<file path="src/rtl/itof_converter_pipe_pkg.sv">
// ---------------------------------------------------------------------------
// itof_converter_pipe_pkg
// Shared FPU definitions used by the integer-to-float converter:
//   - fpu_op_e : FPU opcodes, including the 64-bit source converts
//                FPU_OP_CVTLF / FPU_OP_CVTLUF
//   - rm_e     : rounding-mode encodings RM_RNE..RM_RMM
//   - bias()   : IEEE exponent bias for a given exponent width
// ---------------------------------------------------------------------------
package itof_converter_pipe_pkg;

    typedef enum logic [4:0] {
        FPU_OP_ADD    = 5'd0,
        FPU_OP_SUB    = 5'd1,
        FPU_OP_MUL    = 5'd2,
        FPU_OP_CVTIF  = 5'd8,   // signed 32-bit  -> float
        FPU_OP_CVTUF  = 5'd9,   // unsigned 32-bit -> float
        FPU_OP_CVTLF  = 5'd10,  // signed 64-bit  -> float
        FPU_OP_CVTLUF = 5'd11   // unsigned 64-bit -> float
    } fpu_op_e;

    typedef enum logic [2:0] {
        RM_RNE = 3'd0,  // round to nearest, ties to even
        RM_RTZ = 3'd1,  // round toward zero
        RM_RDN = 3'd2,  // round toward -infinity
        RM_RUP = 3'd3,  // round toward +infinity
        RM_RMM = 3'd4   // round to nearest, ties away from zero
    } rm_e;

    // Exponent bias 2^(exp_width-1) - 1
    function automatic int bias(input int exp_width);
        return (32'sd1 <<< (exp_width - 32'sd1)) - 32'sd1;
    endfunction

endpackage

</file>
<file path="src/rtl/itof_converter_pipe_lzc.sv">
// ---------------------------------------------------------------------------
// leading_zero_counter_param
// Combinational leading-zero counter.
//   value    : operand, WIDTH bits
//   count    : number of zeros above the most significant set bit
//              (0 when all_zero is set)
//   all_zero : operand is zero
// ---------------------------------------------------------------------------
module leading_zero_counter_param #(
    parameter int WIDTH = 64,
    parameter int CNT_W = (WIDTH > 1) ? $clog2(WIDTH) : 1
) (
    input  logic [WIDTH-1:0] value,
    output logic [CNT_W-1:0] count,
    output logic             all_zero
);

    // Scan upward so the highest set bit is the last one to update the count
    always_comb begin
        count    = {CNT_W{1'b0}};
        all_zero = 1'b1;
        for (int i = 0; i < WIDTH; i++) begin
            if (value[i]) begin
                count    = CNT_W'(WIDTH - 1 - i);
                all_zero = 1'b0;
            end else begin
                count    = count;
                all_zero = all_zero;
            end
        end
    end

endmodule

</file>
<file path="src/rtl/itof_converter_pipe.sv">
// ---------------------------------------------------------------------------
// itof_converter_pipe
// Two-stage pipelined integer-to-float converter (32/64-bit, signed or
// unsigned source; IEEE destination with EXP_WIDTH/MAN_WIDTH fields).
//   Stage 1: source extraction, sign/magnitude, normalisation, exponent.
//   Stage 2: truncation, guard/sticky, rounding, inexact flag.
//
// Ports:
//   clk, reset           clock, asynchronous active-high reset
//   valid_in / ready_out operand handshake
//   valid_out / ready_in result handshake
//   op                   FPU_OP_CVTIF / CVTUF / CVTLF / CVTLUF
//   rm                   rounding mode (101-111 behave as RNE)
//   int_in               integer operand ([31:0] only for W ops)
//   float_out            {sign, exponent, mantissa}
//   IE                   inexact flag, qualified by valid_out
//
// Build option ITOF_SKID_EN: adds a one-entry skid register after stage 2 so
// that ready_out is computed from registered state only (capacity 3).
// ---------------------------------------------------------------------------
module itof_converter_pipe
    import itof_converter_pipe_pkg::*;
#(
    parameter int INT_WIDTH = 64,
    parameter int EXP_WIDTH = 11,
    parameter int MAN_WIDTH = 52
) (
    input  logic                           clk,
    input  logic                           reset,
    input  logic                           valid_in,
    output logic                           ready_out,
    output logic                           valid_out,
    input  logic                           ready_in,
    input  logic [4:0]                     op,
    input  logic [2:0]                     rm,
    input  logic [INT_WIDTH-1:0]           int_in,
    output logic [EXP_WIDTH+MAN_WIDTH:0]   float_out,
    output logic                           IE
);

    localparam int FW   = 1 + EXP_WIDTH + MAN_WIDTH;
    localparam int LZ_W = $clog2(INT_WIDTH);
    // Bits below the hidden one, padded so guard/sticky always exist
    localparam int EW   = (INT_WIDTH - 1) + MAN_WIDTH + 2;

    // ---------------- stage 1 combinational ----------------
    logic                 is_w_s, is_l_s, is_signed_s, legal_s;
    logic [63:0]          w_ext_s;
    logic [INT_WIDTH-1:0] src_s, mag_s, norm_s;
    logic                 sign_s, all_zero_s, accept_s;
    logic [LZ_W-1:0]      lz_s;
    logic [EXP_WIDTH-1:0] exp_s;
    int                   exp_calc_s;

    // ---------------- stage registers ----------------
    logic                 s1_valid_r, s1_sign_r;
    logic [2:0]           s1_rm_r;
    logic [INT_WIDTH-1:0] s1_norm_r;
    logic [EXP_WIDTH-1:0] s1_exp_r;
    logic                 s2_valid_r, s2_ie_r;
    logic [FW-1:0]        s2_float_r;

    // ---------------- stage 2 combinational ----------------
    logic [EW-1:0]                  ext_s;
    logic [MAN_WIDTH-1:0]           mant_s;
    logic                           guard_s, sticky_s, round_up_s;
    logic [EXP_WIDTH+MAN_WIDTH-1:0] mag_sum_s;
    logic [FW-1:0]                  res_s;

    // ---------------- handshake ----------------
    logic s1_load_s, s2_load_s;

    // Opcode decode; L ops exist only on a 64-bit datapath
    always_comb begin
        is_w_s      = 1'b0;
        is_l_s      = 1'b0;
        is_signed_s = 1'b0;
        case (op)
            FPU_OP_CVTIF:  begin is_w_s = 1'b1; is_signed_s = 1'b1; end
            FPU_OP_CVTUF:  begin is_w_s = 1'b1; end
            FPU_OP_CVTLF:  begin is_l_s = 1'b1; is_signed_s = 1'b1; end
            FPU_OP_CVTLUF: begin is_l_s = 1'b1; end
            default:       begin is_w_s = 1'b0; end
        endcase
        if (INT_WIDTH == 64) begin
            legal_s = is_w_s | is_l_s;
        end else begin
            legal_s = is_w_s;
        end
    end

    // Source extraction, sign and magnitude
    always_comb begin
        if (is_signed_s) begin
            w_ext_s = {{32{int_in[31]}}, int_in[31:0]};
        end else begin
            w_ext_s = {32'h0000_0000, int_in[31:0]};
        end
        if (is_w_s) begin
            src_s = w_ext_s[INT_WIDTH-1:0];
        end else begin
            src_s = int_in;
        end
        sign_s = is_signed_s & src_s[INT_WIDTH-1];
        // The most-negative value negates to itself, which read unsigned is
        // exactly the required magnitude 2^(N-1).
        if (sign_s) begin
            mag_s = ~src_s + {{(INT_WIDTH-1){1'b0}}, 1'b1};
        end else begin
            mag_s = src_s;
        end
    end

    leading_zero_counter_param #(
        .WIDTH (INT_WIDTH),
        .CNT_W (LZ_W)
    ) u_lzc (
        .value    (mag_s),
        .count    (lz_s),
        .all_zero (all_zero_s)
    );

    // Normalisation and biased exponent; zero maps to a zero exponent
    always_comb begin
        norm_s     = mag_s << lz_s;
        exp_calc_s = bias(EXP_WIDTH) + INT_WIDTH - 32'sd1 - int'(lz_s);
        if (all_zero_s) begin
            exp_s = {EXP_WIDTH{1'b0}};
        end else begin
            exp_s = EXP_WIDTH'(exp_calc_s);
        end
    end

    // Truncation, guard/sticky extraction and rounding decision
    always_comb begin
        ext_s    = {s1_norm_r[INT_WIDTH-2:0], {(MAN_WIDTH+2){1'b0}}};
        mant_s   = ext_s[EW-1 -: MAN_WIDTH];
        guard_s  = ext_s[EW-1-MAN_WIDTH];
        sticky_s = |ext_s[EW-2-MAN_WIDTH:0];
        case (s1_rm_r)
            RM_RTZ:  round_up_s = 1'b0;
            RM_RDN:  round_up_s = s1_sign_r & (guard_s | sticky_s);
            RM_RUP:  round_up_s = ~s1_sign_r & (guard_s | sticky_s);
            RM_RMM:  round_up_s = guard_s;
            default: round_up_s = guard_s & (sticky_s | mant_s[0]);
        endcase
        // A mantissa carry ripples straight into the exponent field
        mag_sum_s = {s1_exp_r, mant_s}
                  + {{(EXP_WIDTH+MAN_WIDTH-1){1'b0}}, round_up_s};
        res_s     = {s1_sign_r, mag_sum_s};
    end

`ifdef ITOF_SKID_EN
    logic          sk_valid_r, sk_ie_r;
    logic [FW-1:0] sk_float_r;
    logic          adv_s;

    // Pipeline advances whenever the skid is empty; ready_out is registered-only
    always_comb begin
        adv_s     = ~sk_valid_r;
        s1_load_s = adv_s;
        s2_load_s = adv_s;
        ready_out = legal_s & ~sk_valid_r;
        accept_s  = valid_in & ready_out;
    end

    // Skid register: catches the stage-2 result stalled while the pipe advances
    always_ff @(posedge clk or posedge reset) begin
        if (reset) begin
            sk_valid_r <= 1'b0;
            sk_float_r <= {FW{1'b0}};
            sk_ie_r    <= 1'b0;
        end else if (sk_valid_r) begin
            if (ready_in) begin
                sk_valid_r <= 1'b0;
            end
        end else if (s2_valid_r && !ready_in) begin
            sk_valid_r <= 1'b1;
            sk_float_r <= s2_float_r;
            sk_ie_r    <= s2_ie_r;
        end
    end

    // Oldest result is in the skid whenever it is occupied
    always_comb begin
        if (sk_valid_r) begin
            valid_out = 1'b1;
            float_out = sk_float_r;
            IE        = sk_ie_r;
        end else begin
            valid_out = s2_valid_r;
            float_out = s2_float_r;
            IE        = s2_ie_r;
        end
    end
`else
    // Elastic handshake: a stage loads when empty or when its contents leave
    always_comb begin
        s2_load_s = ~s2_valid_r | ready_in;
        s1_load_s = ~s1_valid_r | s2_load_s;
        ready_out = legal_s & s1_load_s;
        accept_s  = valid_in & ready_out;
    end

    // Outputs come straight from the stage-2 register
    always_comb begin
        valid_out = s2_valid_r;
        float_out = s2_float_r;
        IE        = s2_ie_r;
    end
`endif

    // Stage-1 register: normalised operand
    always_ff @(posedge clk or posedge reset) begin
        if (reset) begin
            s1_valid_r <= 1'b0;
            s1_sign_r  <= 1'b0;
            s1_rm_r    <= 3'd0;
            s1_norm_r  <= {INT_WIDTH{1'b0}};
            s1_exp_r   <= {EXP_WIDTH{1'b0}};
        end else if (s1_load_s) begin
            s1_valid_r <= accept_s;
            if (accept_s) begin
                s1_sign_r <= sign_s;
                s1_rm_r   <= rm;
                s1_norm_r <= norm_s;
                s1_exp_r  <= exp_s;
            end
        end
    end

    // Stage-2 register: rounded result and inexact flag
    always_ff @(posedge clk or posedge reset) begin
        if (reset) begin
            s2_valid_r <= 1'b0;
            s2_float_r <= {FW{1'b0}};
            s2_ie_r    <= 1'b0;
        end else if (s2_load_s) begin
            s2_valid_r <= s1_valid_r;
            if (s1_valid_r) begin
                s2_float_r <= res_s;
                s2_ie_r    <= guard_s | sticky_s;
            end
        end
    end

endmodule
</file>
<file path="config.mk">
export PLATFORM = ihp-sg13g2
export DESIGN_NAME = itof_converter_pipe
export DESIGN_NICKNAME = d
export VERILOG_FILES = /design/src/rtl/itof_converter_pipe_pkg.sv /design/src/rtl/itof_converter_pipe_lzc.sv /design/src/rtl/itof_converter_pipe.sv
export SDC_FILE = /design/constraint.sdc
export NUM_CORES = 1
export LEC_CHECK = 0
export BUFFER_PORTS_ARGS = -buffer_cell sg13g2_buf_1
export CORE_UTILIZATION = 30
export CTS_CLUSTER_DIAMETER = 120
export DETAILED_ROUTE_END_ITERATION = 8
export GPL_TIMING_DRIVEN = 1
export HOLD_SLACK_MARGIN = 0.12
export SKIP_CTS_REPAIR_TIMING = 1
export SYNTH_ARGS = -nofsm -noshare
export SYNTH_HDL_FRONTEND = slang
export SYNTH_HIERARCHICAL = 1
export SYNTH_SLANG_ARGS = --single-unit
</file>
<file path="constraint.sdc">
create_clock -name clk -period 11.91 [get_ports clk]
set_input_delay 1.7865 -clock clk [delete_from_list [all_inputs] [get_ports clk]]
set_output_delay 1.7865 -clock clk [all_outputs]
set_load 0.01 [all_outputs]
</file>
### Word level (Yosys, flattened, before mapping)

Cells that the tools add are included.

* bits in registers: 145
* output and inout port bits: 67
* word-level logic and storage cells: 177

* add/sub/neg operators: 3
* eq/ne operators: 8
* shifts and indexed selects: 1
* mux-type cells: 136
* bitwise logic cells: 15
* reductions and logical operators: 6

Operators with widths (number)
* $mux 6: 64
* $mux 64: 3
* $mux 1: 67
* $add 64x1->64 const B: 1
* $not 64->64: 1
* $shl 64x6->63: 1
* $add 63x1->63: 1
* $eq 5x4->1 const B: 4
* $mux 11: 1
* $sub 11x6->11 const A: 1
* $reduce_or 10->1: 1
* $and 1x1->1: 6
* $eq 3x2->1 const B: 2
* $reduce_or 2->1: 3
* $or 1x1->1: 5
* $pmux 1 s4: 1
* $reduce_and 2->1: 2
* $eq 3x1->1 const B: 1
* $eq 3x3->1 const B: 1
* $not 1->1: 3

### Longest topological paths before layout

Gate-level depths: netlist of the first run.

* depth after elaboration: 74
* mapped depth: 33

### Hierarchy

Netlist of the first run, hierarchy kept.

Modules (own cells, without submodules)
* itof_converter_pipe: times used 1, cells each 2295, area an instance 28398.4 um^2, sequential area each 6956.4 um^2
* leading_zero_counter_param: times used 1, cells each 159, area an instance 1516.8 um^2, sequential area each 0.0 um^2

### Least setup slack after synthesis of the first run

Ideal clock, no wire load.

* path type: input -> register
* start point: input port int_in[4]
* end point: register s1_norm_r[61]
* data arrival time: 5.286 ns
* path slack: 6.486 ns
* stages on the path: 28
* path buffers: 12
* path through: buf_4 nor3_1 buf_4 nand4_1 buf_4 nor3_2 buf_8 nand3_1 buf_4 nor3_2 a21o_1 o21ai_1 nor4_1 nand4_1 and3_1 o21ai_1 buf_1 buf_2 buf_2 buf_2 buf_2 buf_2 buf_1 mux2_1 inv_1 a221oi_1 mux2_1 a221oi_1

* elaborated cells on any way between the ends: 66
* those cells by class: add/sub: 1; shift: 1; mux: 63; bitwise: 1

RTL lines
* start: declaration: RTL line itof_converter_pipe.sv:36 `input logic [INT_WIDTH-1:0] int_in,`
* $mux 64: RTL line itof_converter_pipe.sv:94 `if (is_signed_s) begin`
* $mux 64 *: RTL line itof_converter_pipe.sv:99 `if (is_w_s) begin`
* $not 64->64 *: RTL line itof_converter_pipe.sv:108 `mag_s = ~src_s + {{(INT_WIDTH-1){1'b0}}, 1'b1};`
* $add 64x1->64 *: RTL line itof_converter_pipe.sv:108
* $mux 64 *: RTL line itof_converter_pipe.sv:107 `if (sign_s) begin`
* net mag_s[61]: RTL line itof_converter_pipe.sv:49 `logic [INT_WIDTH-1:0] src_s, mag_s, norm_s;`
* $mux 6 * (3 in series): RTL line itof_converter_pipe_lzc.sv:23 `if (value[i]) begin`
* net lz_s[0]: RTL line itof_converter_pipe.sv:51 `logic [LZ_W-1:0] lz_s;`
* $shl 64x6->63 *: RTL line itof_converter_pipe.sv:125 `norm_s = mag_s << lz_s;`
* end signal: assignment: RTL line itof_converter_pipe.sv:219 `s1_norm_r <= {INT_WIDTH{1'b0}};`
* end signal: assignment: RTL line itof_converter_pipe.sv:226 `s1_norm_r <= norm_s;`
* end: declaration: RTL line itof_converter_pipe.sv:58 `logic [INT_WIDTH-1:0] s1_norm_r;`

Mark *: on every way through the listed nets, which the timed path passes. The rest lies on a longest branch.
A chain may end at the register's enable or synchronous reset.

### Worst setup path in the final report of the first run

* start point: input port int_in[10]
* end point: register s1_norm_r[58]

The elaborated chain is that of the path after synthesis.

==> results of run 1 <==
synth_stat cells, types with 7 or more instances:
library cell	number	share of area, %
nand3b_1	7	0.30
and4_1	22	1.1
nor2_1	210	5.1
or4_1	10	0.49
dfrbpq_1	142	23
xnor2_1	64	3.1
nor4_1	60	2.2
and2_1	61	1.8
nand4_1	53	1.9
nand3_1	96	2.9
a221oi_1	64	3.1
inv_1	93	1.7
nand2_1	265	6.4
and3_1	26	1.1
nor3_1	92	2.8
buf_1	230	5.6
nor2b_1	21	0.64
o21ai_1	261	7.9
buf_2	71	2.2
or3_1	20	0.85
mux2_1	90	5.5
nand2b_1	48	1.5
or2_1	33	1.0
buf_4	20	0.97
xor2_1	42	2.0
a21oi_1	173	5.2
nor4_2	16	1.2
a21o_1	55	2.3
mux4_1	15	1.9
a22oi_1	64	2.3
routing by layer:
metal | global-route usage [%] | share of wire, %
Metal3 | 16.3 | 51
Metal2 | 18.7 | 43
Metal4 | 0.246 | 5.5
Metal5 | 0 | 0.19
cells by family (layout without fill, tap and decap cells):
group / after synthesis / after routing / synth area share [%]
simple gates: 1055 / 1055 / 31.9
compound gates: 622 / 622 / 21.2
buf+inv: 423 / 537 / 11.1
flops: 142 / 142 / 23.3
xor+xnor: 106 / 106 / 5.14
mux: 106 / 106 / 7.44
how the worst max path moves through the flow:
stage / startpoint / endpoint / slack, ns / cells past startpoint
final: int_in[10] / s1_norm_r[58] / 5.01 / 24
after global routing: int_in[10] / s1_norm_r[58] / 4.52 / 24
after CTS: int_in[10] / s1_norm_r[58] / 5.13 / 24
after detailed placement: int_in[10] / s1_norm_r[58] / 4.85 / 24
after global placement: int_in[10] / s1_norm_r[58] / 5.07 / 24
after floorplan: int_in[4] / s1_norm_r[61] / 6.49 / 28
stage by stage:
stage               cell area (um2)  worst slack [ns]  power, uW  hold slack, ns  util (%)
floorplan                     29900              6.49       1220           0.262         -
global placement              29900              5.07       1390           0.271      30.2
detailed placement            29900              4.85       1390           0.275      30.2
CTS                           32200              5.13       2190           0.280      32.5
global route                  32200              4.52       2280           0.290      32.5
finish                        32200              5.01       2200           0.276      32.5
where the power goes:
group          total (uW)  switching, uW  internal (uW)
clock                 808            205            598
sequential            880           68.4            812
combinational         512            320            192
total                2200            593           1600
cell type report:
cell class | count | area [um2]
Fill cell | 6692 | 66800
Sequential cell | 142 | 6960
Timing Repair Buffer | 379 | 2750
Clock inverter | 14 | 76.2
Multi-Input combinational cell | 1889 | 19600
Clock buffer | 49 | 2220
Inverter | 95 | 524
sequential cells by signal, summed over array words and instances, names as in the netlist:
name,count
s1_norm_r,63
s1_valid_r,1
IE,1
s1_rm_r,3
valid_out,1
s1_sign_r,1
s1_exp_r,8
float_out,64
worst reg2reg max path, stage by stage (launching register included):
cell      delay (ns)
dfrbpq_1        0.25
nand3b_1        0.11
a21o_1          0.13
nand3_1         0.05
a22oi_1         0.15
nor4_2          0.26
nand4_1         0.31
nor4_2          0.41
and2_1          0.23
nand3_1         0.17
and3_2          0.16
or3_1           0.14
==> results.sh, run 1 <==
export IMPL_outcome="finished with violations"
export IMPL_cts_buffer_depth=3
export IMPL_drt_iter0_markers=1266
export IMPL_num_vias=18200
export IMPL_fmax_mhz=145
export IMPL_dpl_cell_count=2505
export IMPL_synthToLayoutAreaGrowth_pct=7.55
export IMPL_grt_pass1_wl_um=127000
export IMPL_crit_top_cell="buf_1"
export IMPL_drt_pass1_iterations=5
export IMPL_n_antenna_cell=0
export IMPL_drive_gt1_share_pct=3.43
export IMPL_r2r_end="float_out[58]"
export IMPL_layout_commonest_cell="buf_1"
export IMPL_die_y_um=351
export IMPL_syn_nets=2530
export IMPL_grtUsageTotal_pct=8.77
export IMPL_power_density_nw_per_um2=68.4
export IMPL_path_buf_inv=5
export IMPL_clkTransAtPathRegs_ns=0.02
export IMPL_skew_ns=0.00583
export IMPL_ys_flop_type="dfrbpq_1"
export IMPL_post_route_min_period_ns=6.90
export IMPL_numCtsBuffers=49
export IMPL_whs_path_depth=2
export IMPL_grt_antenna_before_repair=0
export IMPL_critical_path_top_delay_family="simple AND/OR/NAND/NOR gates"
export IMPL_yosys_warnings=4
export IMPL_reg2regPathDepth=11
export IMPL_h_tree_depth=5
export IMPL_hold_violations=0
export IMPL_overflow=0
export IMPL_maxSlewHeadroom_pct=73.5
export IMPL_io_buffers=142
export IMPL_clk_latency_ns=0.28
export IMPL_path_cells="buf_1 -> nor3_1 -> nand4_1 -> nor3_2 -> nand3_1 -> nor3_2 -> a21o_1 -> o21ai_1 -> nor4_1 -> nand4_1 -> o21ai_1 -> buf_1 -> buf_1 -> buf_1 -> buf_1 -> nand4_1 -> o21ai_1 -> a221oi_1 -> mux2_1 -> mux2_1 -> a21oi_1 -> a21oi_1 -> a221oi_1 -> o21ai_1"
export IMPL_slowest_delay_ns=0.45
export IMPL_peakVddDrop_v=0.00252
export IMPL_power_leakage_uw=4.30
export IMPL_wirelength_um=85500
export IMPL_clock_root_buffer="buf_16"
export IMPL_maxCapViolations=0
export IMPL_grt_max_degree=17
export IMPL_final_cells=2568
export IMPL_synthDistinctLibCells=42
export IMPL_ant_nets=0
export IMPL_io_pin_count=143
export IMPL_hp_start="float_out[2]"
export IMPL_hp_class="reg -> reg"
export IMPL_hpwl_um=71600
export IMPL_min_to="float_out[2]"
export IMPL_final_setup_tns_ns=0
export IMPL_rsz0062_at_grt="false"
export IMPL_std_cell_rows=83
export IMPL_slowest_stage="nand3_1"
export IMPL_wl_metal2_um=36700
export IMPL_worstPathRequired_ns=12.06
export IMPL_post_drt_wl_per_cell_um=33.3
export IMPL_cts_tree="done"
export IMPL_r2r_setup_slack_ns=9.41
export IMPL_worstMarginPinSlew_ns=0.666
export IMPL_viasPerCell=7.10
export IMPL_gp_congestion=0.586
export IMPL_endpoint_kind="register"
export IMPL_r2r_start="s1_sign_r"
export IMPL_syn_inst=2454
export IMPL_synthesis_area_um2=29900
export IMPL_wl_metal3_um=43900
export IMPL_seq_area_frac_synth_pct=23.3
export IMPL_layout_nets=2632
export IMPL_cp_start_kind="input pin"
export IMPL_critical_path_max_fanout=8
export IMPL_synth_area_per_cell_um2=12.2
export IMPL_nWellTaps=0
export IMPL_drc=0
export IMPL_cp_arrival_ns=7.05
export IMPL_violations="max-fanout violations"
export IMPL_dieArea_um2=123000
export IMPL_start_util_pct=30.2
export IMPL_crit_type="in -> reg"
export IMPL_die_w_um=351
export IMPL_drv_fanout=1
export IMPL_setup_viol=0
export IMPL_cts_sink_count=142
export IMPL_final_cell_mix="379 x buf_1, 265 x nand2_1, 261 x o21ai_1"
export IMPL_slew_viol_final=0
export IMPL_first_global_vias=18000
export IMPL_wl_metal4_um=4710
export IMPL_finalCritPeriodShare_pct=57.9
export IMPL_ys_ff_latch=142
export IMPL_fp_coreArea_um2=98900
(Power assumes the default switching activity.)
==> run 2, diff against run 1 <==
clock period = 7.1 ns   (was 11.91 ns; I/O delays follow)
==> run 2 against run 1 <==
- non-clock buffer count grew 8
- first-iteration DRC count up 14%
- largest cell class unchanged
- the run still ends with max-fanout violations unresolved
- critical path depth rose by 1
==> results.sh, run 2 (synthesis gave the netlist of run 1 again) <==
export IMPL_outcome="finished with violations"
export IMPL_violations="max-fanout violations"
export IMPL_start_util_pct=30.2
export IMPL_clk_latency_ns=0.29
export IMPL_drc=0
export IMPL_hp_start="float_out[50]"
export IMPL_clkTransAtPathRegs_ns=0.02
export IMPL_cts_buffer_depth=3
export IMPL_r2r_end="float_out[58]"
export IMPL_wirelength_um=86100
export IMPL_grt_pass1_wl_um=128000
export IMPL_p_switching_uw=1000
export IMPL_numCtsBuffers=49
export IMPL_min_to="float_out[50]"
export IMPL_overflow=0
export IMPL_p_total_uw=3690
export IMPL_fmax_mhz=166
export IMPL_post_route_min_period_ns=6.04
export IMPL_nFillCells=6781
export IMPL_drive_gt1_share_pct=3.53
export IMPL_finalCritPeriodShare_pct=85.1
export IMPL_io_buffers=142
export IMPL_largest_reg_flops=64
export IMPL_crit_type="in -> reg"
export IMPL_cts_sink_count=142
export IMPL_ant_nets=0
export IMPL_std_cell_rows=83
export IMPL_fp_coreArea_um2=98900
export IMPL_critical_path_max_fanout=8
export IMPL_whs_path_depth=2
export IMPL_first_global_vias=18300
export IMPL_n_antenna_cell=0
export IMPL_cp_start_kind="input pin"
export IMPL_placed_cell_area_um2=29900
export IMPL_peakVddDrop_v=0.00169
export IMPL_io_pin_count=143
export IMPL_hp_class="reg -> reg"
export IMPL_dpl_worst_slack_ns=0.875
export IMPL_swShare_pct=27.1
export IMPL_p_comb_share_pct=23.2
export IMPL_rsz0062_at_grt="false"
export IMPL_layout_nets=2640
export IMPL_setup_viol=0
export IMPL_multiInputGateArea_um2=19600
export IMPL_clock_root_buffer="buf_16"
export IMPL_cp_arrival_ns=6.19
export IMPL_seq_power_share_pct=40.1
export IMPL_maxSlewHeadroom_pct=74.8
export IMPL_h_tree_depth=5
export IMPL_regArea_um2=6960
export IMPL_fin_area_um2=32200
export IMPL_post_drt_wl_per_cell_um=33.4
export IMPL_setup_ws_ns=1.06
export IMPL_drt_pass1_iterations=6
export IMPL_viasPerCell=7.17
export IMPL_gp_congestion=0.592
export IMPL_nWellTaps=0
export IMPL_hpwl_um=72400
export IMPL_finalHoldWorstSlack_ns=0.276
export IMPL_reg2regPathDepth=11
export IMPL_grt_max_degree=17
export IMPL_skew_ns=0.00823
export IMPL_r2r_setup_slack_ns=4.65
export IMPL_p_clk_share_pct=36.7
export IMPL_die_w_um=351
export IMPL_maxCapViolations=0
export IMPL_die_y_um=351
export IMPL_drv_fanout=1
export IMPL_grt_antenna_before_repair=0
export IMPL_intPower_uw=2690
export IMPL_power_leakage_uw=4.28
export IMPL_slew_viol_final=0
export IMPL_num_vias=18500
export IMPL_layout_commonest_cell="buf_1"
export IMPL_hold_violations=0
export IMPL_power_density_nw_per_um2=115
export IMPL_endpoint_kind="register"
export IMPL_drt_iter0_markers=1438
export IMPL_final_cell_mix="384 x buf_1, 265 x nand2_1, 261 x o21ai_1"
export IMPL_dieArea_um2=123000
export IMPL_worstMarginPinSlew_ns=0.631
export IMPL_final_setup_tns_ns=0
export IMPL_worstPathRequired_ns=7.24
export IMPL_grtUsageTotal_pct=8.85
export IMPL_r2r_start="s1_sign_r"
export IMPL_cts_tree="done"
export IMPL_synthToLayoutAreaGrowth_pct=7.78
run 2: cell count changes in the layout (fill, tap and decap cells not counted), sizes merged:
cell  previous run  this run
buf            428       436
run 2: worst max-delay path, cell delays in order:
cell and delay, ns:
buf_1 0.15, nor3_1 0.37, nand4_1 0.28, nor3_2 0.36, nand4_1 0.38, o21ai_1 0.20
xnor2_1 0.27, nor2b_1 0.08, nor4_1 0.28, nand4_1 0.16, o21ai_1 0.32, buf_1 0.19
buf_1 0.18, buf_1 0.20, buf_1 0.20, nor2_1 0.10, a21oi_1 0.08, o21ai_1 0.08
a221oi_1 0.36, mux2_1 0.18, mux2_1 0.10, a22oi_1 0.17, mux2_1 0.22, a21o_1 0.14
a221oi_1 0.07
run 2: final cells by class:
| cell class | count | share of cell area [%] |
|---|---|---|
| timing repair buffer | 387 | 8.74 |
| clock buffer | 49 | 6.89 |
| sequential | 142 | 21.6 |
| clock inverter | 14 | 0.236 |
| multi-input combinational | 1889 | 60.9 |
| inverter | 95 | 1.63 |
run 2: per-layer routing:
metal	wire length (um)	track usage, %	vias up
Metal2	36500	18.7	8684
Metal1	-	-	8923
Metal3	44200	16.4	824
Metal5	478	0.0978	-
Metal4	4960	0.280	41
run 2: how the worst max path moves through the flow:
stage                     from            end  cells past startpoint
floorplan            int_in[4]  s1_norm_r[61]                     28
global placement    int_in[10]  s1_norm_r[61]                     25
detailed placement  int_in[10]  s1_norm_r[61]                     25
CTS                 int_in[10]  s1_norm_r[61]                     25
global route        int_in[10]  s1_norm_r[61]                     25
finish              int_in[10]  s1_norm_r[61]                     25
run 2: through the flow:
stage                     std cells  utilization (%)
after floorplan                2454                -
after global placement         2513             30.3
after detailed placement       2513             30.3
after CTS                      2576             32.6
after global routing           2576             32.6
final                          2576             32.6
run 2: power groups by stage:
stage | combinational (uW) | clock [uW] | sequential, uW
final | 859 | 1360 | 1480
after global routing | 939 | 1400 | 1500
after CTS | 846 | 1360 | 1480
after detailed placement | 845 | 0 | 1490
after global placement | 842 | 0 | 1480
after floorplan | 595 | 0 | 1450
==> run 3, diff against run 2 <==
REMOVE_ABC_BUFFERS = 1   (was default)
==> run 3 against run 2 <==
- maximum frequency rose by 2.9%
- clock power about the same
- clock-buffer cell count is the same
- the flow still finishes with violations (max-fanout violations)
- largest power group unchanged
==> results.sh, run 3 (synthesis gave the netlist of run 1 again) <==
export IMPL_busiest_layer="Metal2"
export IMPL_regArea_um2=6960
export IMPL_hold_violations=0
export IMPL_power_leakage_uw=4.29
export IMPL_io_buffers=142
export IMPL_std_cell_rows=83
export IMPL_largest_reg_flops=64
export IMPL_critical_path_top_delay_family="simple AND/OR/NAND/NOR gates"
export IMPL_drc=0
export IMPL_intPower_uw=2690
export IMPL_cts_tree="done"
export IMPL_slew_viol_final=0
export IMPL_fmax_mhz=170
export IMPL_fin_util_pct=32.6
export IMPL_die_w_um=351
export IMPL_post_route_min_period_ns=5.87
export IMPL_cp_start_kind="input pin"
export IMPL_die_y_um=351
export IMPL_cts_buffer_depth=3
export IMPL_slowest_delay_ns=0.42
export IMPL_power_density_nw_per_um2=114
export IMPL_clkTransAtPathRegs_ns=0.02
export IMPL_fin_area_um2=32200
export IMPL_layout_commonest_cell="buf_1"
export IMPL_skew_ns=0.0100
export IMPL_setup_viol=0
export IMPL_cts_sink_count=142
export IMPL_hpwl_um=71200
export IMPL_nFillCells=6735
export IMPL_outcome="finished with violations"
export IMPL_drv_fanout=1
export IMPL_worstMarginPinSlew_ns=0.649
export IMPL_seq_power_share_pct=39.9
export IMPL_swShare_pct=26.8
export IMPL_finalCritPeriodShare_pct=82.7
export IMPL_dpl_worst_slack_ns=1.02
export IMPL_peakVddDrop_v=0.00332
export IMPL_num_vias=18400
export IMPL_post_drt_wl_per_cell_um=33.3
export IMPL_cp_arrival_ns=6.01
export IMPL_dieArea_um2=123000
export IMPL_path_buf_inv=4
export IMPL_final_setup_tns_ns=0
export IMPL_endpoint_kind="register"
export IMPL_p_comb_share_pct=23.0
export IMPL_p_total_uw=3680
export IMPL_fp_coreArea_um2=98900
export IMPL_use_metal3_pct=15.4
export IMPL_critical_path_max_fanout=8
export IMPL_grtUsageTotal_pct=8.78
export IMPL_n_antenna_cell=0
export IMPL_clock_root_buffer="buf_16"
export IMPL_io_pin_count=143
export IMPL_first_global_vias=18200
export IMPL_maxCapViolations=0
export IMPL_crit_type="in -> reg"
export IMPL_numCtsBuffers=49
export IMPL_setup_ws_ns=1.23
export IMPL_clk_latency_ns=0.29
export IMPL_p_clk_share_pct=37.1
export IMPL_path_cells="buf_1 -> nor3_1 -> nand4_1 -> nor3_2 -> nand3_1 -> o21ai_1 -> nand3_1 -> nor4_1 -> nand4_1 -> o21ai_1 -> buf_1 -> buf_1 -> buf_1 -> nor2b_1 -> a21oi_1 -> o21ai_1 -> a22oi_1 -> nand3_1 -> a21oi_1 -> a21oi_1 -> a22oi_1 -> o21ai_1 -> a221oi_1"
export IMPL_grt_antenna_before_repair=0
export IMPL_final_cell_mix="385 x buf_1, 265 x nand2_1, 261 x o21ai_1"
export IMPL_metal4_usage_pct=0.270
export IMPL_violations="max-fanout violations"
export IMPL_nWellTaps=0
export IMPL_hp_class="reg -> reg"
export IMPL_ant_nets=0
export IMPL_rsz0062_at_grt="false"
export IMPL_multiInputGateArea_um2=19600
export IMPL_placed_cell_area_um2=29900
export IMPL_worstPathRequired_ns=7.24
export IMPL_drt_iter0_markers=1301
export IMPL_gr_usage_metal2_pct=19.7
export IMPL_slowest_stage="nor4_1"
export IMPL_maxSlewHeadroom_pct=74.1
export IMPL_grt_pass1_wl_um=128000
export IMPL_viasPerCell=7.16
export IMPL_drt_pass1_iterations=7
export IMPL_wirelength_um=85700
export IMPL_synthToLayoutAreaGrowth_pct=7.73
export IMPL_start_util_pct=30.2
export IMPL_layout_nets=2639
export IMPL_grt_max_degree=17
export IMPL_p_switching_uw=987
export IMPL_drive_gt1_share_pct=3.46
export IMPL_gp_congestion=0.545
export IMPL_h_tree_depth=5
export IMPL_overflow=0
[run 3: final cells by class]
type	count	area share [%]
Clock inverter	14	0.236
Clock buffer	49	6.90
Sequential cell	142	21.6
Timing Repair Buffer	386	8.70
Multi-Input combinational cell	1889	61.0
Inverter	95	1.63
[run 3: final timing paths]
path / from / to / slack [ns] / cells after the start
max reg2reg: s1_rm_r[2] / float_out[58] / 4.62 / 11
min in group asynchronous: reset / float_out[61] / 1.05 / 2
min reg2reg: float_out[16] / float_out[16] / 0.27 / 2
min: float_out[16] / float_out[16] / 0.27 / 2
max: int_in[10] / s1_norm_r[62] / 1.23 / 23
max in group asynchronous: reset / s1_sign_r / 4.43 / 9
[run 3: metrics by stage]
stage | hold WS, ns | cells
after floorplan | 0.262 | 2126
after global placement | 0.270 | 2512
after CTS | 0.280 | 2575
after detailed placement | 0.274 | 2512
final | 0.275 | 2575
after global routing | 0.291 | 2575
[run 3: routing by layer]
metal   vias up  wire [um]
Metal3      834      41700
Metal1     8911          -
Metal4       23       5310
Metal5        -        307
Metal2     8666      38400
[run 3: worst min-delay path, delay by kind of cell, from the launching register on]
kind               cells  cell delay, ns
DFF                    1            0.17
AOI/OAI and AO/OA      1            0.04
and+or+nand+nor        1            0.03
[run 3: power by group through the flow]
stage | registers (uW) | clock network, uW | logic [uW]
2_1_floorplan | 1470 | 0 | 547
3_3_place_gp | 1470 | 0 | 833
3_5_place_dp | 1480 | 0 | 836
4_1_cts | 1470 | 1370 | 841
5_1_grt | 1490 | 1410 | 932
6_report | 1470 | 1370 | 848
